[src/rtl/rtc_timer_pkg.sv]
// Shared types and constants for the RTC timer bank.
package rtc_timer_pkg;

  typedef enum logic {
    ONESHOT  = 1'b0,
    PERIODIC = 1'b1
  } mode_e;

  typedef enum logic {
    IDLE = 1'b0,
    RUN  = 1'b1
  } ch_state_e;

  // A 32.768 kHz clock divided by 0x7FFF + 1 gives a 1 Hz tick.
  localparam logic [15:0] PRESC_RESET_DEFAULT = 16'h7FFF;

endpackage : rtc_timer_pkg

[src/rtl/rtc_timer_ch.sv]
// One timer channel: run/idle FSM, tick counter, target, sticky flags and a fire strobe.
module rtc_timer_ch
  import rtc_timer_pkg::*;
#(
  parameter int TIMER_W = 17
) (
  input  logic               clk,
  input  logic               rst_n,
  input  logic               tick,
  input  logic               cfg_write,
  input  logic               cfg_enable,
  input  mode_e              cfg_mode,
  input  logic [TIMER_W-1:0] cfg_target,
  input  logic               ack,
  output logic [TIMER_W-1:0] value,
  output logic               pending,
  output logic               overrun,
  output logic               fire
);

  ch_state_e          state_q, state_d;
  mode_e              mode_q, mode_d;
  logic [TIMER_W-1:0] count_q, count_d;
  logic [TIMER_W-1:0] target_q, target_d;
  logic [TIMER_W-1:0] eff_target;
  logic               reached;

  // A zero target behaves like one; the compare is one bit wider so count + 1 cannot wrap.
  assign eff_target = (target_q == '0) ? TIMER_W'(1) : target_q;
  assign reached    = ({1'b0, count_q} + (TIMER_W + 1)'(1)) >= {1'b0, eff_target};

  // Next-state logic: a config write wins over any tick arriving in the same cycle.
  always_comb begin
    state_d  = state_q;
    mode_d   = mode_q;
    count_d  = count_q;
    target_d = target_q;
    fire     = 1'b0;
    if (cfg_write) begin
      count_d  = '0;
      target_d = cfg_target;
      mode_d   = cfg_mode;
      state_d  = cfg_enable ? RUN : IDLE;
    end else begin
      case (state_q)
        RUN: begin
          if (tick) begin
            if (reached) begin
              fire = 1'b1;
              if (mode_q == PERIODIC) begin
                count_d = '0;
              end else begin
                count_d = eff_target;
                state_d = IDLE;
              end
            end else begin
              count_d = count_q + TIMER_W'(1);
            end
          end
        end
        default: state_d = state_q;
      endcase
    end
  end

  // State, counter and configuration registers.
  always_ff @(posedge clk or negedge rst_n) begin
    if (!rst_n) begin
      state_q  <= IDLE;
      mode_q   <= ONESHOT;
      count_q  <= '0;
      target_q <= '0;
    end else begin
      state_q  <= state_d;
      mode_q   <= mode_d;
      count_q  <= count_d;
      target_q <= target_d;
    end
  end

  // Sticky flags: a fire beats an ack, and an ack in the fire cycle retires the old pending.
  always_ff @(posedge clk or negedge rst_n) begin
    if (!rst_n) begin
      pending <= 1'b0;
      overrun <= 1'b0;
    end else begin
      if (fire) begin
        pending <= 1'b1;
      end else if (ack) begin
        pending <= 1'b0;
      end
      if (fire && pending && !ack) begin
        overrun <= 1'b1;
      end else if (ack) begin
        overrun <= 1'b0;
      end
    end
  end

  assign value = count_q;

endmodule : rtc_timer_ch

[src/rtl/rtc_timer_bank.sv]
// Multi-channel RTC timer: calibrated prescaler, per-channel timers and merged event/irq.
module rtc_timer_bank
  import rtc_timer_pkg::*;
#(
  parameter int              NUM_CH      = 4,
  parameter int              TIMER_W     = 17,
  parameter int              PRESC_W     = 16,
  parameter logic [PRESC_W-1:0] PRESC_RESET = PRESC_W'(PRESC_RESET_DEFAULT),
  localparam int             CH_IDX_W    = (NUM_CH > 1) ? $clog2(NUM_CH) : 1
) (
  input  logic                      clk_i,
  input  logic                      rstn_i,
  input  logic                      calibre_update_i,
  input  logic [PRESC_W-1:0]        calibre_cnt_i,
  output logic [PRESC_W-1:0]        calibre_cnt_o,
  output logic                      tick_o,
  input  logic                      cfg_update_i,
  input  logic [CH_IDX_W-1:0]       cfg_ch_i,
  input  logic                      cfg_enable_i,
  input  logic                      cfg_mode_i,
  input  logic [TIMER_W-1:0]        cfg_target_i,
  output logic [NUM_CH*TIMER_W-1:0] value_o,
  input  logic [NUM_CH-1:0]         ack_i,
  output logic [NUM_CH-1:0]         pending_o,
  output logic [NUM_CH-1:0]         overrun_o,
  output logic                      event_o,
  output logic                      irq_o
);

  logic [PRESC_W-1:0] presc_q;
  logic [PRESC_W-1:0] reload_q;
  logic [NUM_CH-1:0]  cfg_sel;
  logic [NUM_CH-1:0]  fire_vec;
  logic               event_q;

  // A calibration write suppresses the tick so the new period starts cleanly.
  assign tick_o = (presc_q == reload_q) && !calibre_update_i;

  // Prescaler counts 0..reload and restarts on a tick or a calibration write.
  always_ff @(posedge clk_i or negedge rstn_i) begin
    if (!rstn_i) begin
      presc_q  <= '0;
      reload_q <= PRESC_RESET;
    end else if (calibre_update_i) begin
      presc_q  <= '0;
      reload_q <= calibre_cnt_i;
    end else if (tick_o) begin
      presc_q  <= '0;
    end else begin
      presc_q  <= presc_q + PRESC_W'(1);
    end
  end

  assign calibre_cnt_o = reload_q;

  // Channel array; out-of-range indices never match any channel and are dropped.
  for (genvar k = 0; k < NUM_CH; k++) begin : g_ch
    assign cfg_sel[k] = cfg_update_i && (cfg_ch_i == CH_IDX_W'(k));

    rtc_timer_ch #(
      .TIMER_W (TIMER_W)
    ) u_ch (
      .clk        (clk_i),
      .rst_n      (rstn_i),
      .tick       (tick_o),
      .cfg_write  (cfg_sel[k]),
      .cfg_enable (cfg_enable_i),
      .cfg_mode   (mode_e'(cfg_mode_i)),
      .cfg_target (cfg_target_i),
      .ack        (ack_i[k]),
      .value      (value_o[k*TIMER_W +: TIMER_W]),
      .pending    (pending_o[k]),
      .overrun    (overrun_o[k]),
      .fire       (fire_vec[k])
    );
  end

  // One-cycle event pulse for every fire, regardless of earlier pending state.
  always_ff @(posedge clk_i or negedge rstn_i) begin
    if (!rstn_i) begin
      event_q <= 1'b0;
    end else begin
      event_q <= |fire_vec;
    end
  end

  assign event_o = event_q;
  assign irq_o   = |pending_o;

endmodule : rtc_timer_bank
[config.mk]
export PLATFORM = asap7
export DESIGN_NAME = rtc_timer_bank
export DESIGN_NICKNAME = d
export VERILOG_FILES = /design/src/rtl/rtc_timer_pkg.sv /design/src/rtl/rtc_timer_ch.sv /design/src/rtl/rtc_timer_bank.sv
export SDC_FILE = /design/constraint.sdc
export NUM_CORES = 1
export LEC_CHECK = 0
export BUFFER_PORTS_ARGS = -buffer_cell BUFx2_ASAP7_75t_R
export CORE_MARGIN = 2
export CORE_UTILIZATION = 31
export CORNER = TC
export DETAILED_ROUTE_END_ITERATION = 8
export SLEW_MARGIN = 20
export SYNTH_ARGS = -nofsm -noshare
export SYNTH_HDL_FRONTEND = slang
export SYNTH_SLANG_ARGS = --single-unit
export TNS_END_PERCENT = 30
[constraint.sdc]
# times in ps, capacitances in fF
create_clock -name clk_i -period 590 [get_ports clk_i]
set_input_delay 88.5 -clock clk_i [delete_from_list [all_inputs] [get_ports clk_i]]
set_output_delay 88.5 -clock clk_i [all_outputs]
set_load 2 [all_outputs]
[asap7_excerpts/config.mk]
# Some lines of asap7/config.mk
# The design's config.mk overrides what is set with ?=.
export DONT_USE_CELLS          = *x1p*_ASAP7* *xp*_ASAP7*
export DONT_USE_CELLS          += SDF* ICG*
export MIN_ROUTING_LAYER       ?= M2
export MIN_CLK_ROUTING_LAYER   ?= M4
export MAX_ROUTING_LAYER       ?= M7
[asap7_excerpts/tech.lef]
# Some lines of asap7/lef/asap7_tech_1x_201209.lef
LAYER M1
  TYPE ROUTING ;
  DIRECTION VERTICAL ;
  PITCH 0.036 ;
  WIDTH 0.018 ;
END M1
LAYER M2
  TYPE ROUTING ;
  DIRECTION HORIZONTAL ;
  WIDTH 0.018 ;
  PITCH 0.045 0.036 ;
END M2
LAYER M3
  TYPE ROUTING ;
  DIRECTION VERTICAL ;
  PITCH 0.036 ;
  WIDTH 0.018 ;
END M3
LAYER M4
  TYPE ROUTING ;
  DIRECTION HORIZONTAL ;
  PITCH 0.048 ;
  WIDTH 0.024 ;
END M4
LAYER M5
  TYPE ROUTING ;
  DIRECTION VERTICAL ;
  PITCH 0.048 ;
  WIDTH 0.024 ;
END M5
LAYER M6
  TYPE ROUTING ;
  DIRECTION HORIZONTAL ;
  PITCH 0.064 ;
  WIDTH 0.032 ;
END M6
LAYER M7
  TYPE ROUTING ;
  DIRECTION VERTICAL ;
  PITCH 0.064 ;
  WIDTH 0.032 ;
  TYPE ROUTING ;
  DIRECTION VERTICAL ;
END M7
# Some lines of asap7/lef/asap7sc7p5t_28_R_1x_220121a.lef
SITE asap7sc7p5t
  CLASS CORE ;
  SIZE 0.054 BY 0.270 ;
END asap7sc7p5t
[asap7_excerpts/setRC.tcl]
# Some lines of asap7/setRC.tcl
# kohm/um and fF/um, for estimates until the routed wires are extracted.
set_layer_rc -layer M2 -resistance 4.62311E-02 -capacitance 1.84542E-01
set_layer_rc -layer M3 -resistance 3.63251E-02 -capacitance 1.53955E-01
set_layer_rc -layer M4 -resistance 2.03083E-02 -capacitance 1.89434E-01
set_layer_rc -layer M5 -resistance 1.93005E-02 -capacitance 1.71593E-01
set_layer_rc -layer M6 -resistance 1.18619E-02 -capacitance 1.76146E-01
set_layer_rc -layer M7 -resistance 1.25311E-02 -capacitance 1.47030E-01
set_wire_rc -signal -resistance 3.23151E-02 -capacitance 1.73323E-01
set_wire_rc -clock -resistance 5.13971E-02 -capacitance 1.44549E-01
[asap7_excerpts/cells.lib]
/* Parts of the Liberty data used for synthesis and timing (excerpt, values as in the source). It
   holds, for a selection of cell families, the type with the most instances after synthesis of run
   1. Some cells of the worst setup path after layout of run 1 are included. Some of that path's
   arcs have their delay table, with only the index points near the path's slews and loads. Of an
   arc's conditions, only those that set its delay on the path are kept. Units and nominal
   conditions, the same in each file, are given once. Everything else is left out. */
/* asap7/lib/NLDM/asap7sc7p5t_AO_RVT_TT_nldm_211120.lib.gz */
library (asap7sc7p5t_AO_RVT_TT_nldm_211120) {
  delay_model : table_lookup;
  capacitive_load_unit (1,ff);
  leakage_power_unit : "1pW";
  time_unit : "1ps";
  voltage_unit : "1V";
  nom_temperature : 25;
  nom_voltage : 0.7;
  operating_conditions (PVT_0P7V_25C) {
    process : 1;
    temperature : 25;
    voltage : 0.7;
  }
  cell (AO21x1_ASAP7_75t_R) {
    area : 0.08748;
    leakage_power () {
      value : 121.333;
    }
    pin (Y) {
      direction : output;
      function : "(A1 * A2) + (B)";
    }
    pin (A1) {
      direction : input;
      capacitance : 0.556025;
      rise_capacitance : 0.556025;
      fall_capacitance : 0.547479;
    }
    pin (A2) {
      direction : input;
      capacitance : 0.57002;
      rise_capacitance : 0.57002;
      fall_capacitance : 0.56961;
    }
    pin (B) {
      direction : input;
      capacitance : 0.570737;
      rise_capacitance : 0.56451;
      fall_capacitance : 0.570737;
    }
  }
}
/* asap7/lib/NLDM/asap7sc7p5t_INVBUF_RVT_TT_nldm_220122.lib.gz */
library (asap7sc7p5t_INVBUF_RVT_TT_nldm_211120) {
  lu_table_template (delay_template_7x7_x1) {
    variable_1 : input_net_transition;
    variable_2 : total_output_net_capacitance;
  }
  cell (BUFx2_ASAP7_75t_R) {
    area : 0.0729;
    pin (Y) {
      direction : output;
      function : "A";
      timing () {
        related_pin : "A";
        timing_sense : positive_unate;
        timing_type : combinational;
        cell_rise (delay_template_7x7_x1) {
          index_1 ("40, 80");
          index_2 ("1.44, 2.88, 5.76");
          values ( \
            "27.6291, 31.04, 37.1229", \
            "34.9755, 38.488, 44.615" \
          );
        }
      }
    }
    pin (A) {
      direction : input;
      capacitance : 0.534279;
      rise_capacitance : 0.534279;
      fall_capacitance : 0.53423;
    }
  }
  cell (INVx1_ASAP7_75t_R) {
    area : 0.04374;
    leakage_power () {
      value : 51.1588;
    }
    pin (Y) {
      direction : output;
      function : "!A";
      timing () {
        related_pin : "A";
        timing_sense : negative_unate;
        timing_type : combinational;
        cell_rise (delay_template_7x7_x1) {
          index_1 ("20, 40");
          index_2 ("5.76, 11.52");
          values ( \
            "32.4575, 55.0418", \
            "39.9619, 62.513" \
          );
        }
      }
    }
    pin (A) {
      direction : input;
      capacitance : 0.619928;
      rise_capacitance : 0.619928;
      fall_capacitance : 0.619647;
    }
  }
}
/* asap7/lib/NLDM/asap7sc7p5t_SEQ_RVT_TT_nldm_220123.lib */
library (asap7sc7p5t_SEQ_RVT_TT_nldm_220123) {
  lu_table_template (delay_template_7x7) {
    variable_1 : input_net_transition;
    variable_2 : total_output_net_capacitance;
  }
  cell (DFFASRHQNx1_ASAP7_75t_R) {
    area : 0.37908;
    leakage_power () {
      value : 288.555;
    }
    pin (QN) {
      direction : output;
      function : "IQN";
      timing () {
        related_pin : "CLK";
        timing_sense : non_unate;
        timing_type : rising_edge;
        cell_fall (delay_template_7x7) {
          index_1 ("10, 20");
          index_2 ("2.88, 5.76, 11.52");
          values ( \
            "68.9454, 82.3745, 103.994", \
            "72.3062, 85.7377, 107.359" \
          );
        }
      }
    }
    pin (CLK) {
      direction : input;
      capacitance : 0.462899;
      rise_capacitance : 0.462899;
      fall_capacitance : 0.461096;
    }
    pin (D) {
      direction : input;
      capacitance : 0.561679;
      rise_capacitance : 0.561679;
      fall_capacitance : 0.558755;
    }
    pin (RESETN) {
      direction : input;
      capacitance : 0.73979;
      rise_capacitance : 0.73979;
      fall_capacitance : 0.737324;
    }
    pin (SETN) {
      direction : input;
      capacitance : 1.07945;
      rise_capacitance : 1.07724;
      fall_capacitance : 1.07945;
    }
    ff (IQN,IQNN) {
      clear : "!SETN";
      clocked_on : "CLK";
      next_state : "!D";
      preset : "!RESETN";
    }
  }
}
/* asap7/lib/NLDM/asap7sc7p5t_SIMPLE_RVT_TT_nldm_211120.lib.gz */
library (asap7sc7p5t_SIMPLE_RVT_TT_nldm_211120) {
  lu_table_template (delay_template_7x7_x1) {
    variable_1 : input_net_transition;
    variable_2 : total_output_net_capacitance;
  }
  cell (AND2x2_ASAP7_75t_R) {
    area : 0.08748;
    leakage_power () {
      value : 149.786;
    }
    pin (Y) {
      direction : output;
      function : "(A * B)";
    }
    pin (A) {
      direction : input;
      capacitance : 0.483326;
      rise_capacitance : 0.483326;
      fall_capacitance : 0.470103;
    }
    pin (B) {
      direction : input;
      capacitance : 0.526322;
      rise_capacitance : 0.526025;
      fall_capacitance : 0.526322;
    }
  }
  cell (OR3x1_ASAP7_75t_R) {
    area : 0.08748;
    leakage_power () {
      value : 98.7865;
    }
    pin (Y) {
      direction : output;
      function : "(A) + (B) + (C)";
    }
    pin (A) {
      direction : input;
      capacitance : 0.591509;
      rise_capacitance : 0.591509;
      fall_capacitance : 0.589412;
    }
    pin (B) {
      direction : input;
      capacitance : 0.553062;
      rise_capacitance : 0.541743;
      fall_capacitance : 0.553062;
    }
    pin (C) {
      direction : input;
      capacitance : 0.553348;
      rise_capacitance : 0.540973;
      fall_capacitance : 0.553348;
    }
  }
  cell (OR5x1_ASAP7_75t_R) {
    area : 0.11664;
    pin (Y) {
      direction : output;
      function : "(A) + (B) + (C) + (D) + (E)";
      timing () {
        related_pin : "A";
        timing_sense : positive_unate;
        timing_type : combinational;
        cell_fall (delay_template_7x7_x1) {
          index_1 ("5, 10, 20");
          index_2 ("0.72, 1.44, 2.88");
          values ( \
            "36.8071, 41.353, 48.6272", \
            "37.5952, 42.1319, 49.4016", \
            "39.6662, 44.2094, 51.4692" \
          );
        }
      }
    }
    pin (A) {
      direction : input;
      capacitance : 0.516661;
      rise_capacitance : 0.516661;
      fall_capacitance : 0.515297;
    }
    pin (B) {
      direction : input;
      capacitance : 0.469667;
      rise_capacitance : 0.458156;
      fall_capacitance : 0.469667;
    }
    pin (C) {
      direction : input;
      capacitance : 0.468006;
      rise_capacitance : 0.456165;
      fall_capacitance : 0.468006;
    }
    pin (D) {
      direction : input;
      capacitance : 0.468636;
      rise_capacitance : 0.457041;
      fall_capacitance : 0.468636;
    }
    pin (E) {
      direction : input;
      capacitance : 0.505944;
      rise_capacitance : 0.493509;
      fall_capacitance : 0.505944;
    }
  }
  cell (XOR2x2_ASAP7_75t_R) {
    area : 0.16038;
    pin (Y) {
      direction : output;
      function : "(A * !B) + (!A * B)";
      timing () {
        related_pin : "B";
        timing_sense : positive_unate;
        timing_type : combinational;
        when : "!A";
        cell_fall (delay_template_7x7_x1) {
          index_1 ("40, 80");
          index_2 ("1.44, 2.88");
          values ( \
            "35.2004, 38.8317", \
            "42.8682, 46.6986" \
          );
        }
      }
    }
    pin (A) {
      direction : input;
      capacitance : 0.920837;
      rise_capacitance : 0.839147;
      fall_capacitance : 0.920837;
    }
    pin (B) {
      direction : input;
      capacitance : 0.972031;
      rise_capacitance : 0.972031;
      fall_capacitance : 0.964337;
    }
  }
}
Cells and area after synthesis of run 1, for the excerpt's cell types
- instances and area (cell type ; number ; area (um^2)):
    DFFASRHQNx1 ; 185 ; 70.130
    INVx1 ; 179 ; 7.829
    AO21x1 ; 135 ; 11.810
    OR3x1 ; 100 ; 8.748
    AND2x2 ; 97 ; 8.486
    BUFx2 ; 75 ; 5.468
    XOR2x2 ; 25 ; 4.010
    OR5x1 ; 10 ; 1.166
    types not in the excerpt (35) ; 617 ; 69.080
    total ; 1423 ; 186.726

Worst setup path after layout of run 1, arc by arc
Extracted parasitics: loads include the wires, and delays are computed at the effective capacitance, not at the whole load.
- path kind: reg-to-output
- launch clock arrival: 84.4 ps
- arcs (cell type ; arc ; transitions ; wire delay to the input (ps) ; input slew (ps) ; output load (fF) ; arc delay (ps) ; output arrival (ps)):
    DFFASRHQNx1 ; CLK to QN ; rise to fall ; 0.0 ; 15.1 ; 5.42 ; 82.0 ; 166.5
    XOR2x2 ; B to Y ; fall to fall ; 0.9 ; 56.6 ; 0.82 ; 36.8 ; 204.2
    OR4x1 ; A to Y ; fall to fall ; 0.1 ; 10.5 ; 0.96 ; 34.0 ; 238.2
    OR5x1 ; A to Y ; fall to fall ; 0.1 ; 15.7 ; 0.90 ; 39.9 ; 278.2
    OR3x1 ; A to Y ; fall to fall ; 0.1 ; 17.3 ; 5.70 ; 47.7 ; 326.0
    OR2x2 ; B to Y ; fall to fall ; 1.9 ; 47.3 ; 5.21 ; 42.5 ; 370.4
    INVx1 ; A to Y ; fall to rise ; 1.0 ; 26.0 ; 6.18 ; 36.1 ; 407.4
    BUFx2 ; A to Y ; rise to rise ; 0.9 ; 60.1 ; 2.29 ; 33.3 ; 441.6
- arrival: 441.8 ps
- required time: 501.5 ps
- slack: 59.7 ps

==> results.ini, run 1 <==
[timing]
setup_viol = 0
tns_ps = 0
max_freq_ghz = 1.89
max-slew-margin-rel_pct = 34.4
worstMarginPinSlew_ps = 210
slew_viol_final = 0
fin_skew_ps = 8.32
hold_viol = 0
rsz0062_at_grt = no
holdWs_ps = 16.0
period_share_pct = 89.9
period_needed_ps = 530

[die]
start_util_pct = 31.4
core_area_um2 = 594
fp.dieH_um = 28.5
design.die.area_um2 = 815
rows = 90
die_x_um = 28.5
ios = 140

[critical_path]
worstPathMaxFanout = 6
cp.required_ps = 501
slowest_stage = DFFASRHQNx1
worstPathCellList = XOR2x2 -> OR4x1 -> OR5x1 -> OR3x1 -> OR2x2 -> INVx1 -> BUFx2
cp-end-kind = output pin
critPathArrivalTime_ps = 442
critPathMaxStageDelay_ps = 82
r2r_setup_slack_ps = 60
criticalPathCategory = register to output pin
startpoint_type = register

[cells_and_area]
multiInputGateArea_um2 = 102
area_delta_synth_final_pct = 15.2
nets = 1755
drive_above_1_share_pct = 28.0
register_area_um2 = 70.1
post-route-util_pct = 36.2
n_fill_cell = 2815
antenna_cells = 0
mostFrequentLayoutCells = 185 x DFFASRHQNx1, 185 x TIEHIx1, 179 x INVx1

[drt]
num_vias = 14507
drc_errors = 0
wl_per_cell_um = 2.58
avgViaCountPerCell = 7.62
drt_iter0_markers = 423
ant_nets = 0
first_pass_iters = 4
wl_um = 4900

[clock_network]
cts_setup_buffers = 0
numCtsBuffers = 17
cts_resized = 0
clk_pin_slew_ps = 15
cts-htree-levels = 4
clock-root-buffer = BUFx8
cts_sinks = 185
clk_latency_ps = 84
tritoncts = done
clockBufferDepth = 2

[grt]
grt_max_degree = 66
grtUsageTotal_pct = 7.08
grt_pass1_wl_um = 7350
grt_overflow = 0
grt_pass1_vias = 12841

[synth]
ys_seq_area_share_pct = 37.6
postSynth.asyncResetShare_pct = 100
synthFlopType = DFFASRHQNx1
ys_top_cells_by_area = DFFASRHQNx1 38%, AO21x1 6.3%, OR3x1 4.7%, XNOR2x2 4.6%, AND2x2 4.5%
yosysTopAreaCell = DFFASRHQNx1
avgSynthCellArea_um2 = 0.131
synth_top_cell_area_share_pct = 37.6
ys_seq_elements = 185
synthesis.instances = 1423
synth-warning-count = 1
syn_area_um2 = 187
ys_types = 43

[outcome]
status = completed

[hold_path]
min_path_type = primary input to register

[power]
ir_worst_vdd_mv = 3.09
p_per_area_nw_per_um2 = 4190
p_leak_nw = 170

[placement]
hpwlAfterDp_um = 3700
place.gp.congestion = 0.561
portBuffers = 139

[run]
max_cap_viol_count = 0

## through the flow
stage	power (mW)	setup slack, ps	cell area [µm²]	instances
detailed placement	0.510	66.7	206	1869
finish	0.901	59.7	215	1903
CTS	0.904	56.3	215	1901
global placement	0.509	67.5	206	1869
global route	0.930	46.7	215	1903
floorplan	0.469	79.1	195	1607
## layer usage
layer,up-vias,GRT usage [%],routed length [µm]
M1,5338,-,-
M2,8180,16.3,1920
M3,883,13.7,2320
M4,104,2.31,488
M5,2,2.23,173
M6,0,0,0
M7,-,0,0
## path summary, 6_finish.rpt
kind,endpoint,depth (start not counted),start
setup / recovery,tick_o,7,presc_q[0]$_DFF_PN0_
hold / removal,g_ch[3].u_ch.pending$_DFFE_PN0P_,2,ack_i[3]
setup reg to reg,event_o$_DFF_PN0_,11,g_ch[1].u_ch.value[5]$_DFFE_PN0P_
hold reg to reg,g_ch[1].u_ch.overrun$_DFFE_PN0P_,1,g_ch[1].u_ch.overrun$_DFFE_PN0P_
max in group asynchronous,g_ch[3].u_ch.target_q[9]$_DFFE_PN0P_,4,rstn_i
min in group asynchronous,g_ch[3].u_ch.value[12]$_DFFE_PN0P_,2,rstn_i
## layout make-up
| class | count | area share [%] |
|---|---|---|
| Clock buffer | 21 | 2.71 |
| Clock inverter | 11 | 1.15 |
| Inverter | 180 | 3.67 |
| Multi-Input combinational cell | 973 | 47.6 |
| Sequential cell | 185 | 32.6 |
| Tap cell | 180 | 2.44 |
| Tie cell | 185 | 3.76 |
| Timing Repair Buffer | 168 | 6.12 |
## Yosys cell counts (2+ instances only)
| library cell | number |
|---|---|
| AND5x1 | 9 |
| BUFx3 | 8 |
| AO33x2 | 3 |
| NOR3x1 | 8 |
| BUFx2 | 75 |
| AO22x1 | 23 |
| DFFASRHQNx1 | 185 |
| NAND3x1 | 13 |
| MAJx2 | 5 |
| AOI22x1 | 3 |
| XOR2x2 | 25 |
| OR5x1 | 10 |
| AO21x1 | 135 |
| AO31x2 | 2 |
| OA21x2 | 31 |
| AO32x1 | 17 |
| INVx1 | 179 |
| OAI22x1 | 6 |
| OR3x1 | 100 |
| XNOR2x2 | 54 |
| OA211x2 | 20 |
| AO221x1 | 19 |
| AOI21x1 | 19 |
| OA22x2 | 5 |
| AOI211x1 | 8 |
| AND3x1 | 92 |
| NOR2x1 | 66 |
| OAI21x1 | 22 |
| NAND2x1 | 53 |
| AO211x2 | 3 |
| OR4x1 | 24 |
| OA31x2 | 2 |
| AND4x1 | 64 |
| OR2x2 | 30 |
| AND2x2 | 97 |
## state kept, by name (all words and copies together), names as in the netlist
register and flops:
g_ch.u_ch.overrun 4, presc_q 16, calibre_cnt_o 16, g_ch.u_ch.state_q 4, g_ch.u_ch.mode_q 4, g_ch.u_ch.target_q 68, g_ch.u_ch.value 68, g_ch.u_ch.pending 4
event_o 1
## kinds of logic (layout without fill, tap and decap cells)
kind of cell,after synthesis,in the layout,synth area share [%]
other,1,185,0.0234
AOI/OAI and AO/OA,321,321,19.2
DFF,185,185,37.6
adders and majority gates,5,5,0.351
and+or+nand+nor,568,568,28.5
buffers and inverters,264,380,7.61
xor gates and xnor gates,79,79,6.79
## worst max-delay path, delay by kind of cell, from the launching register on
family	cells	cell delay [ps]
AND/OR/NAND/NOR	4	164
flip-flops	1	82
buffers and inverters	2	69
XOR/XNOR	1	37
## timing repair
item,4_1_cts,5_1_grt
hold buffers,0,1
endpoints found under the setup margin,0,0
hold endpoints to repair,0,1
## power breakdown
group	total [mW]	switching, mW	internal, mW
logic	0.175	0.0884	0.0868
clock network	0.394	0.174	0.221
registers	0.332	0.0460	0.286
total	0.901	0.308	0.593
Power figures use the tool's default switching activity.
==> run 2: changes to the inputs <==
PLACE_DENSITY_LB_ADDON = 0.12   (was default)
==> run 2 against run 1 <==
Sequential share of layout area increased by 0.060 points. Fmax decreased by 0.79%. Critical endpoint is now event_o$_DFF_PN0_. Global-route usage increased by 0.38 points.
==> results.ini, run 2 (synthesized netlist as in run 1, its figures left out) <==
[timing]
worstMarginPinSlew_ps = 225
max_freq_ghz = 1.87
period_needed_ps = 535
finalWorstSetupSlack_ps = 55.5
period_share_pct = 90.6
setup_viol = 0
max-slew-margin-rel_pct = 29.7
rsz0062_at_grt = no
slew_viol_final = 0
hold_viol = 0
fin_skew_ps = 7.25
tns_ps = 0

[critical_path]
cp-end-kind = register
endpoint = event_o$_DFF_PN0_
rr_endpoint = event_o$_DFF_PN0_
criticalPathCategory = register to register
reg2reg_depth = 10
r2r_setup_slack_ps = 55
cp_num_cells = 10
startpoint = g_ch[0].u_ch.value[2]$_DFFE_PN0P_
cp.required_ps = 648
critPathMaxStageDelay_ps = 80
worstPathMaxFanout = 18
worstPathCellList = OR5x1 -> OR4x1 -> OR4x1 -> XNOR2x2 -> OA222x2 -> AND2x2 -> AO21x1 -> AND2x2 -> NAND2x1 -> NAND3x1
crit_family = simple AND/OR/NAND/NOR gates
path_buf_inv = 0
rr_startpoint = g_ch[0].u_ch.value[2]$_DFFE_PN0P_
slowest_stage = OR5x1
startpoint_type = register
critPathArrivalTime_ps = 593

[die]
fp.dieH_um = 28.5
design.die.area_um2 = 815
start_util_pct = 31.4
ios = 140
core_area_um2 = 594
die_x_um = 28.5
rows = 90

[grt]
grtUsageTotal_pct = 7.46
grt_pass1_vias = 12793
grt_max_degree = 100
grt_overflow = 0
grt_pass1_wl_um = 7670

[clock_network]
cts-htree-levels = 4
clock-root-buffer = BUFx8
numCtsBuffers = 17
clk_latency_ps = 83
holdBufCountCts = 0
cts_sinks = 185
tritoncts = done
cts_setup_buffers = 0
cts_resized = 0
clk_pin_slew_ps = 15
clockBufferDepth = 2

[power]
p_leak_nw = 171
ir_worst_vdd_mv = 2.66
total_power_uw = 903
p_per_area_nw_per_um2 = 4200

[drt]
wl_um = 5140
drt_iter0_markers = 366
first_pass_iters = 4
ant_nets = 0
wl_per_cell_um = 2.70
drc_errors = 0
avgViaCountPerCell = 7.55
num_vias = 14363

[cells_and_area]
nets = 1754
mostFrequentLayoutCells = 185 x DFFASRHQNx1, 185 x TIEHIx1, 179 x INVx1
area_delta_synth_final_pct = 15.0
drive_above_1_share_pct = 27.9
fin_cells = 1902
antenna_cells = 0

[run]
max_cap_viol_count = 0

[hold_path]
min_path_type = primary input to async pin

[placement]
place_ws_ps = 60.4
portBuffers = 139
hpwlAfterDp_um = 3830
dp_cells = 1869
place.gp.congestion = 0.554

[outcome]
status = completed

-- run 2: cell count changes in the layout (fill, tap and decap cells not counted) --
cell / change
CKINVDCx6p67: -2
CKINVDCx10: +1
INVx5: -1
BUFx3: -2
INVx6: +2
CKINVDCx8: -1
BUFx2: -2
INVx4: +2
BUFx6f: +2
-- run 2: power breakdown --
group | switching, mW | leakage [nW] | internal [mW] | total (mW)
clock network | 0.176 | 10.7 | 0.219 | 0.395
registers | 0.0460 | 28.7 | 0.286 | 0.332
logic | 0.0886 | 131 | 0.0868 | 0.176
-- run 2: cell type report --
class / count / area [µm²]
clock buffers: 20 / 5.76
flip-flops and latches: 185 / 70.1
tie cells: 185 / 8.09
clock inverters: 12 / 2.10
multi-input cells: 973 / 102
well taps: 180 / 5.25
inverters: 180 / 7.89
fillers: 2976 / 380
repair buffers: 167 / 13.2
-- run 2: stage by stage --
step,hold slack [ps],instance area [µm²],util [%]
after global routing,7.94,215,36.1
after floorplan,54.7,195,-
after detailed placement,57.7,206,34.7
after global placement,57.8,206,34.7
after CTS,8.76,214,36.1
final,13.3,215,36.1
-- run 2: worst min path at each step --
stage	slack, ps	endpoint
2_1_floorplan	55	g_ch[0].u_ch.overrun$_DFFE_PN0P_
6_report	13	g_ch[3].u_ch.target_q[16]$_DFFE_PN0P_
4_1_cts	9	g_ch[1].u_ch.overrun$_DFFE_PN0P_
3_5_place_dp	58	g_ch[0].u_ch.overrun$_DFFE_PN0P_
5_1_grt	8	g_ch[0].u_ch.overrun$_DFFE_PN0P_
3_3_place_gp	58	g_ch[1].u_ch.overrun$_DFFE_PN0P_
-- run 2: per-layer routing --
metal  GRT usage [%]  wire [µm]
M2              17.5       2160
M6                 0          0
M4              2.25        359
M5              1.78        129
M7                 0          0
M3              14.8       2490
==> run 3: changes to the inputs <==
CELL_PAD_IN_SITES_DETAIL_PLACEMENT = 1   (was default)
CELL_PAD_IN_SITES_GLOBAL_PLACEMENT = 2   (was default)
==> run 3 against run 2 <==
Sequential share of layout area decreased by 0.066 points. Count of clock-buffer cells in the layout unchanged. Via count decreased by 0.41%. Die area unchanged. Fmax decreased by 3.8%. Core utilization increased by 0.074 points. Critical path type unchanged.
==> results.ini, run 3 (synthesized netlist as in run 1, its figures left out) <==
[die]
rows = 90
design.die.area_um2 = 815
ios = 140
die_x_um = 28.5
start_util_pct = 31.4
fp.dieH_um = 28.5
core_area_um2 = 594

[critical_path]
critPathArrivalTime_ps = 617
cp-end-kind = register
startpoint_type = register
crit_top_cell = OR4x1
criticalPathCategory = register to register
crit_family = simple AND/OR/NAND/NOR gates
worstPathCellList = OR4x1 -> OR2x2 -> OR4x1 -> AO211x2 -> OR4x1 -> OR5x1 -> AO21x1 -> NAND3x1 -> BUFx6f -> AND4x1 -> OR3x1
path_buf_inv = 1
rr_startpoint = g_ch[1].u_ch.value[1]$_DFFE_PN0P_
critPathMaxStageDelay_ps = 77
r2r_setup_slack_ps = 35
startpoint = g_ch[1].u_ch.value[1]$_DFFE_PN0P_
worstPathMaxFanout = 10
cp.required_ps = 652
slowest_stage = DFFASRHQNx1

[outcome]
status = completed

[drt]
wl_m2_um = 2280
drt_iter0_markers = 323
num_vias = 14304
first_pass_iters = 4
wl_per_cell_um = 2.77
ant_nets = 0
wl_um = 5290
dr_wl_m4_um = 320
route.m3.wl_um = 2540
avgViaCountPerCell = 7.49
drc_errors = 0

[clock_network]
cts-htree-levels = 4
cts_resized = 0
numCtsBuffers = 17
clk_latency_ps = 88
cts_setup_buffers = 0
holdBufCountCts = 0
clockBufferDepth = 2
cts_sinks = 185
tritoncts = done
clk_pin_slew_ps = 15
clock-root-buffer = BUFx8

[timing]
setup_viol = 0
period_needed_ps = 555
max-slew-margin-rel_pct = 36.0
period_share_pct = 94.1
worstMarginPinSlew_ps = 205
rsz0062_at_grt = no
fin_skew_ps = 12.4
slew_viol_final = 0
hold_viol = 0
tns_ps = 0
max_freq_ghz = 1.80

[run]
max_cap_viol_count = 0

[cells_and_area]
drive_above_1_share_pct = 28.3
post-route-util_pct = 36.2
antenna_cells = 0
nets = 1762
mostFrequentLayoutCells = 185 x DFFASRHQNx1, 185 x TIEHIx1, 179 x INVx1
area_delta_synth_final_pct = 15.3
fin_cells = 1910
fin_area_um2 = 215

[placement]
place.gp.congestion = 0.547
place_area_um2 = 207
portBuffers = 139
dp_cells = 1877
hpwlAfterDp_um = 4000

[grt]
grt_pass1_vias = 13335
grt_max_degree = 57
grt_overflow = 0
grtUsageTotal_pct = 7.72
grt_pass1_wl_um = 7940

[power]
total_power_uw = 909
p_per_area_nw_per_um2 = 4220
ir_worst_vdd_mv = 2.83
p_leak_nw = 173

[hold_path]
min_path_type = primary input to async pin

run 3: cell count changes in the layout (fill, tap and decap cells not counted), moves of 2 or more:
cell,delta
BUFx3,+6
BUFx6f,+3
INVx3,+2
INVx4,-2
INVx6,+2
run 3: final cells by class:
class	instances	area [µm²]
flip-flops and latches	185	70.1
well taps	180	5.25
inverters	180	7.89
multi-input cells	973	102
fillers	3575	379
repair buffers	175	14.0
clock inverters	12	1.65
tie cells	185	8.09
clock buffers	20	5.89
run 3: routing by layer:
layer | GRT usage (%) | share of wire, % | vias to the layer above
M7 | 0 | 0 | -
M6 | 0 | 0 | 0
M5 | 1.99 | 2.9 | 2
M4 | 2.40 | 6.0 | 96
M3 | 15.3 | 48 | 539
M2 | 18.0 | 43 | 8315
M1 | - | - | 5352
run 3: worst paths after layout:
| check | end | cells past startpoint |
|---|---|---|
| worst max-delay path | g_ch[1].u_ch.value[12]$_DFFE_PN0P_ | 11 |
| worst min-delay path | g_ch[2].u_ch.target_q[11]$_DFFE_PN0P_ | 1 |
| worst max register to register | g_ch[1].u_ch.value[12]$_DFFE_PN0P_ | 11 |
| worst min register to register | g_ch[3].u_ch.overrun$_DFFE_PN0P_ | 1 |
| max in group asynchronous | g_ch[1].u_ch.target_q[8]$_DFFE_PN0P_ | 3 |
| min in group clk_i | g_ch[3].u_ch.overrun$_DFFE_PN0P_ | 2 |
run 3: power breakdown:
part           switching [mW]  internal, mW  leakage, nW
clock                   0.176         0.224         10.9
combinational          0.0887        0.0869          133
sequential             0.0468         0.286         28.7
run 3: worst reg2reg max path, stage by stage (launching register included):
cell and delay (ps):
DFFASRHQNx1 77, OR4x1 70, OR2x2 42, OR4x1 60, AO211x2 31, OR4x1 41, OR5x1 49, AO21x1 31
NAND3x1 47, BUFx6f 37, AND4x1 34, OR3x1 18
run 3: through the flow:
stage	setup slack (ps)	hold slack, ps
floorplan	79.1	54.7
global placement	51.2	57.7
detailed placement	42.8	58.4
CTS	39.3	9.62
global route	21.6	2.81
finish	34.6	9.20
